<file path="src/rtl/eth_frame_pkg.sv">
// Shared framing constants and state encoding for the sync-word Ethernet-style
// framer/parser pair. The header is four 32-bit beats carrying sync, DA, SA and link type.
package eth_frame_pkg;

   typedef enum logic [2:0] {
      HDR0    = 3'd0,
      HDR1    = 3'd1,
      HDR2    = 3'd2,
      HDR3    = 3'd3,
      PAYLOAD = 3'd4,
      DROP    = 3'd5
   } state_t;

   localparam int          HDR_BEATS      = 4;
   localparam logic [47:0] BROADCAST_ADDR = 48'hFFFF_FFFF_FFFF;

   // Bit offsets within header beats: beat0 = {sync, DA[47:32]}, beat3 = {SA[15:0], LT}
   localparam int SYNC_LSB  = 16;
   localparam int SYNC_MSB  = 31;
   localparam int SA_LO_LSB = 16;
   localparam int LT_LSB    = 0;

endpackage

</file>
<file path="src/rtl/axis_skid_buffer.sv">
// Two-entry AXI-Stream skid buffer with a registered input ready; one cycle of
// latency and full throughput while the sink keeps ready high.
module axis_skid_buffer #(
   parameter int WIDTH = 33
) (
   input  logic             clk,
   input  logic             rst,
   input  logic             s_valid,
   output logic             s_ready,
   input  logic [WIDTH-1:0] s_data,
   output logic             m_valid,
   input  logic             m_ready,
   output logic [WIDTH-1:0] m_data
);

   logic [WIDTH-1:0] main_data;
   logic [WIDTH-1:0] skid_data;
   logic             main_valid;
   logic             skid_valid;
   logic             skid_valid_nxt;
   logic             push;
   logic             main_free;

   assign push      = s_valid & s_ready;
   assign main_free = ~main_valid | m_ready;
   assign m_valid   = main_valid;
   assign m_data    = main_data;

   // Skid entry fills only when the output register is stalled
   always_comb begin
      skid_valid_nxt = skid_valid;
      if (main_free) begin
         skid_valid_nxt = 1'b0;
      end else if (push) begin
         skid_valid_nxt = 1'b1;
      end else begin
         skid_valid_nxt = skid_valid;
      end
   end

   always_ff @(posedge clk) begin
      if (rst) begin
         main_valid <= 1'b0;
         skid_valid <= 1'b0;
         s_ready    <= 1'b0;
         main_data  <= '0;
         skid_data  <= '0;
      end else begin
         s_ready    <= ~skid_valid_nxt;
         skid_valid <= skid_valid_nxt;
         if (main_free) begin
            if (skid_valid) begin
               main_data  <= skid_data;
               main_valid <= 1'b1;
            end else if (push) begin
               main_data  <= s_data;
               main_valid <= 1'b1;
            end else begin
               main_valid <= 1'b0;
            end
         end else if (push) begin
            skid_data <= s_data;
         end
      end
   end

endmodule

</file>
<file path="src/rtl/eth_frame_parser.sv">
// Receive-side frame parser: checks the sync word, captures DA/SA/link type,
// strips the header and forwards exactly Packet_Size payload beats; errors are counted.
module eth_frame_parser
   import eth_frame_pkg::*;
#(
   parameter int DATA_WIDTH = 32,
   parameter bit FILTER_EN  = 1'b1,
   parameter int CNT_WIDTH  = 16
) (
   input  logic                  ACLK,
   input  logic                  ARESET,
   input  logic [DATA_WIDTH-1:0] s_axis_tdata,
   input  logic                  s_axis_tvalid,
   output logic                  s_axis_tready,
   input  logic                  s_axis_tlast,
   output logic [DATA_WIDTH-1:0] m_axis_tdata,
   output logic                  m_axis_tvalid,
   input  logic                  m_axis_tready,
   output logic                  m_axis_tlast,
   input  logic [15:0]           SyncWord,
   input  logic [47:0]           Local_Address,
   input  logic [13:0]           Packet_Size,
   output logic [47:0]           Destination_Address,
   output logic [47:0]           Source_Address,
   output logic [15:0]           Link_Type,
   output logic                  Header_Valid,
   output logic [CNT_WIDTH-1:0]  Sync_Err_Count,
   output logic [CNT_WIDTH-1:0]  Len_Err_Count,
   output logic [CNT_WIDTH-1:0]  Filt_Count
);

   localparam logic [CNT_WIDTH-1:0] CNT_ONE = {{(CNT_WIDTH-1){1'b0}}, 1'b1};

   function automatic logic [CNT_WIDTH-1:0] sat_inc(input logic [CNT_WIDTH-1:0] v);
      return (&v) ? v : v + CNT_ONE;
   endfunction

   state_t       state, state_nxt;
   logic         run;
   logic [13:0]  remaining;
   logic [15:0]  da_hi;
   logic [31:0]  da_lo;
   logic [31:0]  sa_hi;
   logic [47:0]  da_full;
   logic         s_hs, skid_in_ready, filt_miss;
   logic         push, push_last, hdr_ok, inc_sync, inc_len, inc_filt;

   assign s_hs          = s_axis_tvalid & s_axis_tready;
   // run holds ready low for the first cycle after reset
   assign s_axis_tready = (state == PAYLOAD) ? skid_in_ready : run;
   assign da_full       = {da_hi, da_lo};
   assign filt_miss     = FILTER_EN && (da_full != Local_Address) && (da_full != BROADCAST_ADDR);

   // Next-state and per-beat event decode
   always_comb begin
      state_nxt = state;
      push      = 1'b0;
      push_last = 1'b0;
      hdr_ok    = 1'b0;
      inc_sync  = 1'b0;
      inc_len   = 1'b0;
      inc_filt  = 1'b0;
      case (state)
         HDR0: begin
            if (s_hs) begin
               if (s_axis_tdata[SYNC_MSB:SYNC_LSB] != SyncWord) begin
                  inc_sync  = 1'b1;
                  state_nxt = s_axis_tlast ? HDR0 : DROP;
               end else if (s_axis_tlast) begin
                  inc_len   = 1'b1;
                  state_nxt = HDR0;
               end else begin
                  state_nxt = HDR1;
               end
            end else begin
               state_nxt = HDR0;
            end
         end
         HDR1, HDR2: begin
            if (s_hs) begin
               if (s_axis_tlast) begin
                  inc_len   = 1'b1;
                  state_nxt = HDR0;
               end else begin
                  state_nxt = (state == HDR1) ? HDR2 : HDR3;
               end
            end else begin
               state_nxt = state;
            end
         end
         HDR3: begin
            if (s_hs) begin
               if (s_axis_tlast && (remaining != 14'd0)) begin
                  inc_len   = 1'b1;
                  state_nxt = HDR0;
               end else if (!s_axis_tlast && (remaining == 14'd0)) begin
                  inc_len   = 1'b1;
                  state_nxt = DROP;
               end else if (filt_miss) begin
                  hdr_ok    = 1'b1;
                  inc_filt  = 1'b1;
                  state_nxt = s_axis_tlast ? HDR0 : DROP;
               end else begin
                  hdr_ok    = 1'b1;
                  state_nxt = s_axis_tlast ? HDR0 : PAYLOAD;
               end
            end else begin
               state_nxt = HDR3;
            end
         end
         PAYLOAD: begin
            if (s_hs) begin
               push      = 1'b1;
               push_last = (remaining == 14'd1) | s_axis_tlast;
               if (s_axis_tlast) begin
                  inc_len   = (remaining > 14'd1);
                  state_nxt = HDR0;
               end else if (remaining == 14'd1) begin
                  inc_len   = 1'b1;
                  state_nxt = DROP;
               end else begin
                  state_nxt = PAYLOAD;
               end
            end else begin
               state_nxt = PAYLOAD;
            end
         end
         DROP: begin
            if (s_hs && s_axis_tlast) begin
               state_nxt = HDR0;
            end else begin
               state_nxt = DROP;
            end
         end
         default: begin
            state_nxt = HDR0;
         end
      endcase
   end

   // State, header capture, published fields and status counters
   always_ff @(posedge ACLK) begin
      if (ARESET) begin
         state               <= HDR0;
         run                 <= 1'b0;
         remaining           <= 14'd0;
         da_hi               <= 16'd0;
         da_lo               <= 32'd0;
         sa_hi               <= 32'd0;
         Destination_Address <= 48'd0;
         Source_Address      <= 48'd0;
         Link_Type           <= 16'd0;
         Header_Valid        <= 1'b0;
         Sync_Err_Count      <= '0;
         Len_Err_Count       <= '0;
         Filt_Count          <= '0;
      end else begin
         state        <= state_nxt;
         run          <= 1'b1;
         Header_Valid <= hdr_ok;
         if (s_hs && (state == HDR0)) begin
            remaining <= Packet_Size;
            da_hi     <= s_axis_tdata[15:0];
         end else if (push) begin
            remaining <= remaining - 14'd1;
         end
         if (s_hs && (state == HDR1)) da_lo <= s_axis_tdata;
         if (s_hs && (state == HDR2)) sa_hi <= s_axis_tdata;
         if (hdr_ok) begin
            Destination_Address <= da_full;
            Source_Address      <= {sa_hi, s_axis_tdata[SA_LO_LSB +: 16]};
            Link_Type           <= s_axis_tdata[LT_LSB +: 16];
         end
         if (inc_sync) Sync_Err_Count <= sat_inc(Sync_Err_Count);
         if (inc_len)  Len_Err_Count  <= sat_inc(Len_Err_Count);
         if (inc_filt) Filt_Count     <= sat_inc(Filt_Count);
      end
   end

   axis_skid_buffer #(.WIDTH(DATA_WIDTH + 1)) u_skid (
      .clk     (ACLK),
      .rst     (ARESET),
      .s_valid (push),
      .s_ready (skid_in_ready),
      .s_data  ({push_last, s_axis_tdata}),
      .m_valid (m_axis_tvalid),
      .m_ready (m_axis_tready),
      .m_data  ({m_axis_tlast, m_axis_tdata})
   );

endmodule
</file>
<file path="config.mk">
export PLATFORM = asap7
export DESIGN_NAME = eth_frame_parser
export DESIGN_NICKNAME = d
export VERILOG_FILES = /design/src/rtl/eth_frame_pkg.sv /design/src/rtl/axis_skid_buffer.sv /design/src/rtl/eth_frame_parser.sv
export SDC_FILE = /design/constraint.sdc
export NUM_CORES = 1
export LEC_CHECK = 0
export BUFFER_PORTS_ARGS = -buffer_cell BUFx2_ASAP7_75t_R
export CAP_MARGIN = 25
export CELL_PAD_IN_SITES_DETAIL_PLACEMENT = 0
export CELL_PAD_IN_SITES_GLOBAL_PLACEMENT = 2
export CORE_MARGIN = 1.2
export CORE_UTILIZATION = 30
export CORNER = TC
export CTS_CLUSTER_DIAMETER = 15
export DETAILED_ROUTE_END_ITERATION = 10
export HOLD_SLACK_MARGIN = 5.0
export PLACE_DENSITY = 0.65
export SYNTH_ARGS = -nofsm -noshare
export SYNTH_HDL_FRONTEND = slang
export SYNTH_SLANG_ARGS = --single-unit
</file>
<file path="constraint.sdc">
# times in ps, capacitances in fF
create_clock -name ACLK -period 760 [get_ports ACLK]
set_input_delay 76 -clock ACLK [delete_from_list [all_inputs] [get_ports ACLK]]
set_output_delay 76 -clock ACLK [all_outputs]
set_load 2 [all_outputs]
</file>
* Yosys cells after proc, flatten, opt, wreduce, memory -nomap -nowiden *
Cells that the tools add are included.

word-level totals
  output and inout port bits = 196
  bits in writable memories = 0
  logic and storage cells = 119
  memories kept = 0
  ROM bits = 0
  latch bits = 0
  register bits after elaboration = 328

cells by class
  order comparisons = 1
  multiplexer cells = 54
  reduce and logical (&&, ||, !) cells = 22
  bitwise operators = 10
  shift-type cells = 0
  multipliers = 0
  equal/unequal tests = 10
  div/mod/pow operators = 0
  $add $sub $neg = 4

operators by type and width
  kind                   count
  $mux 33                2
  $add 16x1->16 const B  3
  $ne 48x48->1           1
  $ne 48x48->1 const B   1
  $reduce_and 16->1      3
  $mux 3                 12
  $mux 1                 35
  $mux 14                2
  $ne 16x16->1           1
  $pmux 3 s5             1
  $eq 14x1->1 const B    1
  $gt 14x1->1 const B    1
  $logic_not 14->1       1
  $reduce_bool 14->1     1
  $sub 14x1->14 const B  1
  $reduce_and 2->1       5
  $logic_and 1x1->1      7
  $eq 3x2->1 const B     2
  $eq 3x3->1 const B     2
  $not 1->1              6
  $pmux 1 s4             1
  $reduce_bool 2->1      2
  $eq 3x1->1 const B     1
  $logic_not 3->1        1
  6 further kinds        8

* Longest topological paths before layout *
Gate-level depths: netlist (run 1).

  depth in word-level cells = 9
  mapped depth = 9

* Modules after synthesis *
Synthesis (run 1) repeated with hierarchy kept, for this count alone.

unflattened totals
  cell total of the unflattened synthesis = 1727
  area total of the unflattened synthesis = 225.932 sq um

by module, submodules not included
  module            seq. area each (sq um)  cells each  instances  area an instance (sq um)
  eth_frame_parser  75.524                  1347        1          178.386
  axis_skid_buffer  20.120                  380         1          47.545

* Worst setup path after synthesis (run 1) *
Ideal clock, no wire load.

  path kind = reg2reg
  from = register Len_Err_Count[1]
  to = register Len_Err_Count[11]
  cell stages (with the launch flop) = 10
  data required time = 739.8 ps
  path slack = 397.0 ps
  path buffers = 2
  arrival time = 342.8 ps
  path through = DFFHQNx1 > OR5x1 > BUFx3 > OR3x2 > OR5x1 > NAND3x1 > OR4x2 > BUFx6f > OR2x2 > AND3x2

between the ends
  longest elaborated chain between the ends = 3
  elaborated cells between the ends (all ways) = 4

ends and longest elaborated chain
  what                                                   RTL line                 source
  start: declaration                                     eth_frame_parser.sv:28   output logic [CNT_WIDTH-1:0] Len_Err_Count,
  start signal: assignment                               eth_frame_parser.sv:175  if (inc_len) Len_Err_Count <= sat_inc(Len_Err_Count);
  branches (longest 3 deep; another with $add 16x1->16)  n/a

Several ways; the timed one is not identified.
A chain may end at the register's enable or synchronous reset.

* Worst setup path in the final report (run 1) *
  from = register state[2]
  to = register Source_Address[21]

between the ends
  longest elaborated chain between the ends = 5
  elaborated cells between the ends (all ways) = 6

ends and longest elaborated chain
  what                      RTL line                 source
  start: declaration        eth_frame_parser.sv:38   state_t state, state_nxt;
  start signal: assignment  eth_frame_parser.sv:158  state <= state_nxt;
  $eq 3x3->1                eth_frame_parser.sv:50   assign s_axis_tready = (state == PAYLOAD) ? skid_in_ready : run;
  $mux 1                    eth_frame_parser.sv:50
  $and 1x1->1               eth_frame_parser.sv:48   assign s_hs = s_axis_tvalid & s_axis_tready;
  $mux 1                    eth_frame_parser.sv:92   if (s_hs) begin
  $mux 1 (*)                eth_frame_parser.sv:63   case (state)
  end signal: assignment    eth_frame_parser.sv:171  Source_Address <= {sa_hi, s_axis_tdata[SA_LO_LSB +: 16]};
  end: declaration          eth_frame_parser.sv:24   output logic [47:0] Source_Address,

Every way passes the cells marked *; elsewhere a longest branch is shown, timed or not.

==> flow_summary_export.csv, run 1 <==
group,metric,value,unit
synthesis,synthesis.nets,1749,
synthesis,yosys_most_used_dff,"DFFHQNx1",
layout,design_area,251,um2
floorplanning,top_level_ports,311,
timing,timing.final.hold_violations,0,
floorplanning,full_die_area,869,um2
detailed_routing,vias_per_std_cell,7.45,
detailed_routing,drt_first_iter_violations,460,
timing,post_route_worst_setup_slack,211,ps
floorplanning,die_h,29.5,um
timing,setup_viol,0,
worst_setup_path,timing.critical_path.slowest_cell_delay,99,ps
floorplanning,core-area,722,um2
synthesis,synth-warning-count,1,
floorplanning,start_util,30.5,%
timing,max_slew_margin,25.5,%
clocking,cts_inserted_buffers,21,
grt,grt_start_max_net_pins,112,
placement,post_dp_cell_area,242,um2
timing,fmax,1820,MHz
floorplanning,chipWidth,29.5,um
pwr,p_per_cell_area,4160,nW/um2
pwr,vdd_drop_max,2.03,mV
clocking,clockRootBuffer,"BUFx8",
clocking,cts.sink_count,328,
layout,post-route-util,34.8,%
pwr,power.static_leakage,0.243,uW
synthesis,synth_area_leaders,"DFFHQNx1 43%, OA211x2 14%, NAND2x1 11%",
worst_setup_path,worstSetupStartpointType,"flip-flop",
clocking,post_cts.resized_instances,0,
grt,grt-busiest-layer,"M2",
worst_setup_path,cp_class,"reg2reg",
floorplanning,fp-row-count,99,
clocking,cts_tree,"done",
clocking,postCtsSetupBuffers,0,
synthesis,netlist-cell-type-count,46,
grt,m2_usage,21.6,%
worst_setup_path,timing.critical_path.buf_inv,3,
detailed_routing,detail-route-antenna-nets,0,
synthesis,synth_top_area_cell,"DFFHQNx1",
synthesis,postSynth.asyncResetShare,0,%
detailed_routing,wire_per_inst,3.02,um
layout,filler_cell_count_in_the_final_layout,3514,
synthesis,postSynthCellCount,1634,
timing,rsz0062_at_grt,"no",
clocking,cts_max_level,1,
hold_path,timing.hold.worst.class,"in2reg",
timing,finClkSkew,10.4,ps
detailed_routing,first_pass_iters,4,
layout,drive_above_1_share,42.2,%
timing,setup_total_negative_slack,0,ps
grt,grt_overflow_total,0,
layout,finalNetCount,1979,
layout,ff_latch_area,95.7,um2
placement,dpl.hpwl,4.54,mm
detailed_routing,via_total_after_detailed_routing,15800,
run_status,run_status,"completed",
synthesis,synth_commonest_cells,"328 x DFFHQNx1, 279 x NAND2x1, 270 x OA211x2",
layout,areaGrowthSynthToFinish,14.3,%
synthesis,yosysSeqAreaShare,43.5,%
synthesis,per_instance_average_area_after_synthesis,0.135,um2
grt,grt_use_total,8.49,%
worst_setup_path,critPathTopFamily,"buffers and inverters",
grt,m4_demand_to_capacity_share_in_global_routing,2.46,%
placement,port_buf_inserts,310,
worst_setup_path,crit_path_end_kind,"flip-flop",
timing,slew_violations,0,
layout,antenna_cells_inserted,0,
run,count_of_maximum_capacitance_violations,0,
timing,final_period_minus_worst_setup_slack,549,ps
worst_setup_path,crit_slowest_cell,"DFFHQNx1",
timing,min_period_over_period,72.2,%
worst_setup_path,timing.critical_path.cells,"INVx1, AO211x2, OR4x1, NOR3x1, BUFx10, BUFx24, NAND2x1, OA211x2",
grt,m3_usage,15.7,%
timing,timing.hold.ws,13.9,ps
placement,gp_routability_congestion,0.568,
clocking,cts_buffer_depth,3,
timing,slew_of_the_pin_with_the_lowest_slew_margin,238,ps
clocking,clock_transition_at_path_regs,17,ps
synthesis,synthesis.area,220,um2
worst_setup_path,cp_max_fo,85,
worst_setup_path,data_arrival_time_at_the_worst_slack_endpoint,624,ps
synthesis,synth_top_area_share,43.5,%
detailed_routing,wl,6.43,mm
detailed_routing,route.detailed.drc,0,
clocking,clkLatencyLatePin,95,ps
synthesis,most_common_cell_in_the_netlist,"DFFHQNx1",
layout,multiInputGateArea,106,um2
grt,first_global_vias,13800,
grt,grt_first_pass_wirelength,9.05,mm
synthesis,synth_seq_cells,328,
placement,post-place-ws,237,ps
worst_setup_path,crit_required,835,ps
## cell type report
class	instances	area share, %
clock buffer	32	3.16
clock inverter	6	0.313
inverter	211	3.69
multi-input combinational	978	42.2
sequential	328	38.0
tap	248	2.88
timing repair buffer	324	9.70
## stage by stage
step	std cells	power, uW
after global placement	2087	648
after detailed placement	2087	649
final	2127	1050
after floorplan	1634	620
after CTS	2126	1060
after global routing	2127	1070
## registers in the layout, indices dropped and copies added (netlist names)
register,flops
u_skid.m_valid,1
state,3
da_hi,16
Filt_Count,16
u_skid.skid_data,33
remaining,14
run,1
u_skid.skid_valid,1
sa_hi,32
u_skid.s_ready,1
Source_Address,48
Link_Type,16
u_skid.m_data,33
Header_Valid,1
Destination_Address,48
da_lo,32
Len_Err_Count,16
Sync_Err_Count,16
## report_power, final
| group | internal, uW | switching [uW] | total [uW] | leakage, uW |
|---|---|---|---|---|
| combinational | 45.5 | 49.4 | 95.0 | 0.158 |
| sequential | 523 | 12.7 | 536 | 0.0720 |
| clock | 220 | 196 | 416 | 0.0128 |
## worst reg2reg max path, delay by kind of cell, from the launching register on
family	cells	stage delay (ps)
compound gates	2	92
buf+inv	3	185
flops	1	99
simple gates	3	154
## metal layers
layer | part of all wire [%] | vias up | wire length [um]
M1 | - | 6032 | -
M7 | 0 | - | 0
M2 | 44 | 8737 | 2860
M3 | 44 | 869 | 2810
M5 | 3.6 | 0 | 234
M6 | 0 | 0 | 0
M4 | 8.2 | 209 | 527
## path summary, 6_finish.rpt
path                                          end                        start  cells past startpoint  slack, ps
hold / removal         remaining[13]$_SDFFE_PP0P_              Packet_Size[13]                      2         14
setup / recovery  Source_Address[21]$_SDFFE_PP0P_        state[2]$_SDFFE_PP0P_                      8        211
setup reg to reg  Source_Address[21]$_SDFFE_PP0P_        state[2]$_SDFFE_PP0P_                      8        211
hold reg to reg       Filt_Count[10]$_SDFFE_PP0P_  Filt_Count[10]$_SDFFE_PP0P_                      1         57
## kinds of logic after synthesis
| group | count (synthesis) | synth area share [%] |
|---|---|---|
| AND/OR/NAND/NOR | 510 | 21.3 |
| AO/OA/AOI/OAI | 405 | 22.4 |
| flip-flops | 328 | 43.5 |
| buffers and inverters | 328 | 8.29 |
| XOR/XNOR | 63 | 4.59 |
## placed cells by master (no fill, tap or decap), drive strengths merged, types with 15 or more instances in the layout
cell    synthesis  layout
BUF           117     356
DFFHQN        328     328
NAND2         279     279
OA211         270     270
INV           211     216
AND3           48      48
XNOR2          47      47
OR4            42      42
AOI211         36      36
AO21           34      34
NOR2           33      33
OR2            29      29
OR3            23      23
OA21           22      22
AND2           22      22
XOR2           16      16
OR5            15      15
## timing repair
| item | in CTS | in global routing |
|---|---|---|
| hold buffers | 1 | 0 |
| hold endpoints to repair | 1 | 0 |
| setup endpoints to repair | 0 | 0 |
(Power assumes the default switching activity.)
==> inputs of run 2 (changes only) <==
--- a/config.mk
+++ b/config.mk
@@ -5,6 +5,7 @@
 export SDC_FILE = /design/constraint.sdc
 export NUM_CORES = 1
 export LEC_CHECK = 0
+export ABC_AREA = 1
 export BUFFER_PORTS_ARGS = -buffer_cell BUFx2_ASAP7_75t_R
 export CAP_MARGIN = 25
 export CELL_PAD_IN_SITES_DETAIL_PLACEMENT = 0
@@ -15,7 +16,7 @@
 export CTS_CLUSTER_DIAMETER = 15
 export DETAILED_ROUTE_END_ITERATION = 10
 export HOLD_SLACK_MARGIN = 5.0
-export PLACE_DENSITY = 0.65
+export PLACE_DENSITY = 0.68
 export SYNTH_ARGS = -nofsm -noshare
 export SYNTH_HDL_FRONTEND = slang
 export SYNTH_SLANG_ARGS = --single-unit
==> constraint.sdc (replaced) <==
# times in ps, capacitances in fF
create_clock -name ACLK -period 490 [get_ports ACLK]
set_input_delay 49 -clock ACLK [delete_from_list [all_inputs] [get_ports ACLK]]
set_output_delay 49 -clock ACLK [all_outputs]
set_load 2 [all_outputs]
==> run 2 against run 1 <==
The run now ends with max-slew violations unresolved; sequential power increased by 56%; area after synthesis grew 9.4%; non-clock buffer count up 63; routed wire length grew 3.7%; clock power increased by 60%; worst setup slack lost 140 ps; critical endpoint is now Source_Address[36]$_SDFFE_PP0P_; largest cell class unchanged.
==> flow_summary_export.csv, run 2 <==
group,metric,value,unit
timing,setup_viol,0,
worst_setup_path,crit_path_end_kind,"flip-flop",
run_status,run_status,"complete, but fails checks",
timing,slew_violations,14,
run,count_of_maximum_capacitance_violations,0,
synthesis,yosysSeqAreaShare,39.7,%
grt,grt_overflow_total,0,
synthesis,per_instance_average_area_after_synthesis,0.127,um2
timing,finClkSkew,10.7,ps
synthesis,postSynthCellCount,1902,
timing,final_period_minus_worst_setup_slack,422,ps
timing,timing.final.hold_violations,0,
detailed_routing,drt_first_iter_violations,297,
clocking,clock_transition_at_path_regs,19,ps
synthesis,synthesis.nets,2017,
hold_path,hold_depth,3,
timing,setup_total_negative_slack,0,ps
worst_setup_path,data_arrival_time_at_the_worst_slack_endpoint,499,ps
timing,timing.hold.ws,9.56,ps
clocking,cts_tree,"done",
synthesis,synthesis.area,241,um2
synthesis,synth_area_leaders,"DFFHQNx1 40%, OA21x2 13%, NAND2x1 8.6%",
timing,rsz0062_at_grt,"no",
worst_setup_path,crit_slowest_cell,"DFFHQNx1",
hold_path,timing.hold.worst.class,"in2reg",
clocking,cts.sink_count,328,
timing,max_slew_margin,-0.991,%
worst_setup_path,timing.critical_path.slowest_cell_delay,63,ps
layout,finalNetCount,2311,
synthesis,synth-warning-count,1,
grt,grt_use_total,8.23,%
floorplanning,start_util,30.3,%
synthesis,postSynth.asyncResetShare,0,%
synthesis,synth_top_area_cell,"DFFHQNx1",
layout,biggestRegsByFlops,"Destination_Address (48), Source_Address (48)",
worst_setup_path,worstSetupStartpointType,"flip-flop",
worst_setup_path,timing.reg2reg.setup_slack,68,ps
pwr,p_per_cell_area,6300,nW/um2
pwr,vdd_drop_max,3.04,mV
clocking,cts_inserted_buffers,21,
grt,first_global_vias,15300,
detailed_routing,detail-route-antenna-nets,0,
timing,fmax,2370,MHz
worst_setup_path,cp_max_fo,77,
floorplanning,top_level_ports,311,
floorplanning,full_die_area,944,um2
synthesis,synth_commonest_cells,"332 x INVx1, 328 x DFFHQNx1, 300 x OA21x2",
grt,grt_start_max_net_pins,135,
layout,areaGrowthSynthToFinish,15.3,%
synthesis,synth_top_area_share,39.7,%
worst_setup_path,crit_required,567,ps
detailed_routing,first_pass_iters,4,
synthesis,synth_seq_cells,328,
layout,layout_commonest_cell,"BUFx2",
timing,min_period_over_period,86.1,%
hold_path,holdPathEnd,"da_hi[12]$_SDFFE_PP0P_",
worst_setup_path,timing.critical_path.cells,"INVx3, AND3x4, NAND2x2, NAND2x2, NAND2x2, NOR2x2, NAND2x2, BUFx6f, OA21x2, OA21x2",
pwr,power.static_leakage,0.267,uW
floorplanning,die_h,30.7,um
placement,port_buf_inserts,310,
grt,grt_first_pass_wirelength,9.49,mm
floorplanning,fp-row-count,104,
clocking,clockRootBuffer,"BUFx8",
detailed_routing,wl,6.66,mm
layout,drive_above_1_share,45.1,%
synthesis,yosys_most_used_dff,"DFFHQNx1",
clocking,clkLatencyLatePin,95,ps
worst_setup_path,worst_r2r_path_depth,10,
detailed_routing,wire_per_inst,2.70,um
placement,gp_routability_congestion,0.557,
detailed_routing,vias_per_std_cell,6.82,
synthesis,most_common_cell_in_the_netlist,"INVx1",
run_status,violations,"max-slew violations",
clocking,cts_buffer_depth,3,
worst_setup_path,worst_r2r_src,"state[2]$_SDFFE_PP0P_",
floorplanning,chipWidth,30.7,um
worst_setup_path,critical_path.reg2reg.endpoint,"Source_Address[36]$_SDFFE_PP0P_",
hold_path,hp-start,"s_axis_tdata[12]",
pwr,design_power_total,1750,uW
worst_setup_path,worst_path_most_repeated_cell,"NAND2x2",
worst_setup_path,cp_class,"reg2reg",
layout,leading_cell_types_in_the_layout_fill_and_taps_excluded,"367 x BUFx2, 331 x INVx1, 327 x DFFHQNx1, 300 x OA21x2, 236 x NAND2x1",
detailed_routing,route.detailed.drc,0,
floorplanning,core-area,793,um2
placement,dpl.hpwl,4.92,mm
synthesis,netlist-cell-type-count,34,
timing,slew_of_the_pin_with_the_lowest_slew_margin,323,ps
layout,antenna_cells_inserted,0,
clocking,cts_max_level,1,
detailed_routing,via_total_after_detailed_routing,16800,
run 2: worst max path at each step:
stage                                from                         endpoint  slack [ps]  depth (start not counted)
detailed placement  state[2]$_SDFFE_PP0P_  Source_Address[36]$_SDFFE_PP0P_          97                         10
floorplan           state[2]$_SDFFE_PP0P_      Filt_Count[10]$_SDFFE_PP0P_         146                         12
global placement    state[2]$_SDFFE_PP0P_  Source_Address[38]$_SDFFE_PP0P_         100                         10
global route        state[2]$_SDFFE_PP0P_  Source_Address[37]$_SDFFE_PP0P_          61                         10
CTS                 state[0]$_SDFFE_PP0P_   Sync_Err_Count[6]$_SDFFE_PP0P_          84                         10
finish              state[2]$_SDFFE_PP0P_  Source_Address[36]$_SDFFE_PP0P_          68                         10
run 2: cells by family after synthesis:
group	Yosys count	share of synthesized area (%)
xor gates and xnor gates	104	6.93
buffers and inverters	453	10.0
AOI/OAI and AO/OA	574	25.5
and+or+nand+nor	443	17.8
DFF	328	39.7
run 2: cell type report:
type | instances | area, um2
clock buffer | 30 | 8.12
clock inverter | 7 | 0.933
fill | 3981 | 516
inverter | 337 | 14.9
multi-input combinational | 1121 | 121
sequential | 328 | 95.7
tap | 261 | 7.61
timing repair buffer | 387 | 29.3
run 2: power by group:
part / switching, uW / internal [uW]
clock: 310 / 357
sequential: 15.1 / 821
combinational: 129 / 115
run 2: metal layers:
layer | up-vias | wire length (um) | global-route usage, % | share of wire (%)
M3 | 711 | 3020 | 16.0 | 45
M7 | - | 0 | 0 | 0
M2 | 9237 | 2890 | 19.8 | 43
M6 | 0 | 0 | 0 | 0
M1 | 6664 | - | - | -
M4 | 237 | 431 | 1.93 | 6.5
M5 | 0 | 324 | 2.37 | 4.9
run 2: through the flow:
step	area, um2	cells	setup WS (ps)	util, %
after floorplan	241	1902	146	-
after global routing	277	2471	61.2	35.0
after detailed placement	264	2378	97.5	33.3
after CTS	277	2470	84.2	35.0
after global placement	264	2378	100	33.3
final	277	2471	68.2	35.0
run 2: repair_timing:
action                    in CTS  in global routing
hold buffers                  55                  1
hold endpoints to repair      76                  1
gates resized for setup        0                  0
setup buffers                  0                  0
run 2: worst max-delay path, delay by kind of cell (launching register included):
kind,cells,cell delay (ps)
flops,1,63
compound gates,2,71
simple gates,6,144
buf+inv,2,71
==> inputs of run 3 (changes only) <==
--- a/config.mk
+++ b/config.mk
@@ -10,12 +10,12 @@
 export CAP_MARGIN = 25
 export CELL_PAD_IN_SITES_DETAIL_PLACEMENT = 0
 export CELL_PAD_IN_SITES_GLOBAL_PLACEMENT = 2
+export CORE_ASPECT_RATIO = 2
 export CORE_MARGIN = 1.2
 export CORE_UTILIZATION = 30
 export CORNER = TC
 export CTS_CLUSTER_DIAMETER = 15
 export DETAILED_ROUTE_END_ITERATION = 10
-export HOLD_SLACK_MARGIN = 5.0
 export PLACE_DENSITY = 0.68
 export SYNTH_ARGS = -nofsm -noshare
 export SYNTH_HDL_FRONTEND = slang
==> run 3 against run 2 <==
The run now ends clean; clock skew decreased by 0.18 ps; via count decreased by 1.4%; cell count increased by 0.93%; fmax increased by 0.27%; final area about the same; non-clock buffer count decreased by 7; sequential cell count unchanged; total power decreased by 3.0%; count of clock-buffer cells in the layout decreased by 6; global-route usage about the same; critical endpoint is now Source_Address[9]$_SDFFE_PP0P_; sequential share of layout area about the same.
==> flow_summary_export.csv, run 3 (synthesis results as in run 2) <==
group,metric,value,unit
run_status,run_status,"completed",
floorplanning,top_level_ports,311,
grt,grt_overflow_total,0,
clocking,clockRootBuffer,"BUFx8",
timing,setup_total_negative_slack,0,ps
hold_path,timing.hold.worst.class,"in2reg",
grt,m3_usage,18.1,%
floorplanning,fp-row-count,147,
layout,leading_cell_types_in_the_layout_fill_and_taps_excluded,"356 x BUFx2, 331 x INVx1, 327 x DFFHQNx1, 300 x OA21x2, 236 x NAND2x1",
timing,setup_viol,0,
pwr,p_per_cell_area,6110,nW/um2
clocking,clkLatencyLatePin,93,ps
timing,rsz0062_at_grt,"no",
layout,finalNetCount,2302,
pwr,power.static_leakage,0.265,uW
run,count_of_maximum_capacitance_violations,0,
detailed_routing,drt_first_iter_violations,286,
timing,timing.final.hold_violations,0,
clocking,cts_tree,"done",
grt,grt_start_max_net_pins,123,
worst_setup_path,cp_class,"reg2reg",
detailed_routing,via_total_after_detailed_routing,16600,
placement,port_buf_inserts,310,
grt,grt_first_pass_wirelength,9.66,mm
detailed_routing,route.detailed.drc,0,
clocking,clock_transition_at_path_regs,22,ps
clocking,postCtsSetupBuffers,0,
detailed_routing,wl,6.73,mm
worst_setup_path,crit_path_end_kind,"flip-flop",
layout,design_area,277,um2
clocking,cts.sink_count,328,
layout,layout_commonest_cell,"BUFx2",
worst_setup_path,crit_required,570,ps
detailed_routing,detail-route-antenna-nets,0,
layout,drive_above_1_share,44.9,%
clocking,cts_inserted_buffers,19,
grt,m2_usage,17.4,%
placement,dpl.hpwl,5.08,mm
timing,max_slew_margin,24.3,%
floorplanning,full_die_area,952,um2
timing,fmax,2380,MHz
clocking,cts_max_level,1,
layout,areaGrowthSynthToFinish,15.2,%
grt,m4_demand_to_capacity_share_in_global_routing,2.34,%
timing,finClkSkew,10.5,ps
layout,antenna_cells_inserted,0,
grt,grt-busiest-layer,"M3",
timing,slew_violations,0,
floorplanning,core-area,793,um2
floorplanning,start_util,30.3,%
layout,biggestRegsByFlops,"Destination_Address (48), Source_Address (48)",
worst_setup_path,data_arrival_time_at_the_worst_slack_endpoint,501,ps
detailed_routing,vias_per_std_cell,6.66,
timing,final_period_minus_worst_setup_slack,421,ps
grt,first_global_vias,15400,
grt,grt_use_total,8.26,%
pwr,vdd_drop_max,2.52,mV
detailed_routing,first_pass_iters,4,
floorplanning,die_h,42.5,um
worst_setup_path,cp_max_fo,83,
worst_setup_path,worstSetupStartpointType,"flip-flop",
clocking,post_cts.resized_instances,0,
timing,slew_of_the_pin_with_the_lowest_slew_margin,242,ps
floorplanning,chipWidth,22.4,um
clocking,cts_hold_repair.buffers,45,
timing,min_period_over_period,85.9,%
clocking,cts_buffer_depth,3,
placement,post_dp_cell_area,265,um2
detailed_routing,wire_per_inst,2.70,um
placement,gp_routability_congestion,0.573,
==> run 3: cell types whose count changed in the layout (fill, tap and decap cells not counted), sizes merged <==
cell / previous run / this run
CKINVDC: 1 / 3
INV: 343 / 344
BUF: 417 / 404
==> run 3: cell type report <==
class,count,area [um2]
tap,294,8.57
fill,3891,516
inverter,337,14.9
clock inverter,10,1.79
clock buffer,24,6.60
sequential,328,95.7
multi-input combinational,1121,121
timing repair buffer,380,28.7
==> run 3: per-layer routing <==
layer | vias up | routed length [um]
M3 | 670 | 3450
M5 | 0 | 228
M7 | - | 0
M6 | 0 | 0
M1 | 6645 | -
M4 | 143 | 489
M2 | 9151 | 2570
==> run 3: worst paths after layout <==
kind / from / endpoint / slack (ps) / depth (start not counted)
setup / recovery: state[2]$_SDFFE_PP0P_ / Source_Address[9]$_SDFFE_PP0P_ / 69 / 10
hold reg to reg: Sync_Err_Count[15]$_SDFFE_PP0P_ / Sync_Err_Count[15]$_SDFFE_PP0P_ / 54 / 1
setup reg to reg: state[2]$_SDFFE_PP0P_ / Source_Address[9]$_SDFFE_PP0P_ / 69 / 10
hold / removal: s_axis_tdata[5] / da_hi[5]$_SDFFE_PP0P_ / 6 / 3
==> run 3: metrics by stage <==
stage / hold WS (ps) / instances / util, % / setup slack (ps) / total power (uW)
final: 6.26 / 2494 / 34.9 / 69.3 / 1690
after global placement: 53.6 / 2414 / 33.5 / 89.0 / 1100
after floorplan: 51.9 / 1902 / - / 146 / 1050
after global routing: 4.43 / 2494 / 34.9 / 55.7 / 1740
after detailed placement: 54.1 / 2414 / 33.5 / 86.8 / 1100
after CTS: 0.396 / 2493 / 34.9 / 85.6 / 1710
==> run 3: power breakdown <==
| part | switching, uW | leakage (uW) | internal [uW] | total [uW] |
|---|---|---|---|---|
| logic | 131 | 0.181 | 113 | 244 |
| clock network | 318 | 0.0119 | 299 | 617 |
| registers | 15.1 | 0.0720 | 818 | 834 |
| total | 464 | 0.265 | 1230 | 1690 |
==> run 3: worst max-delay path: stages, from the launching register on <==
cell and delay [ps]:
DFFHQNx1 62, INVx3 28, AND3x4 36, NAND2x2 13, NAND2x2 15, NAND2x2 28
NOR2x2 20, NAND2x2 30, BUFx6f 45, OA21x2 50, OA21x2 22
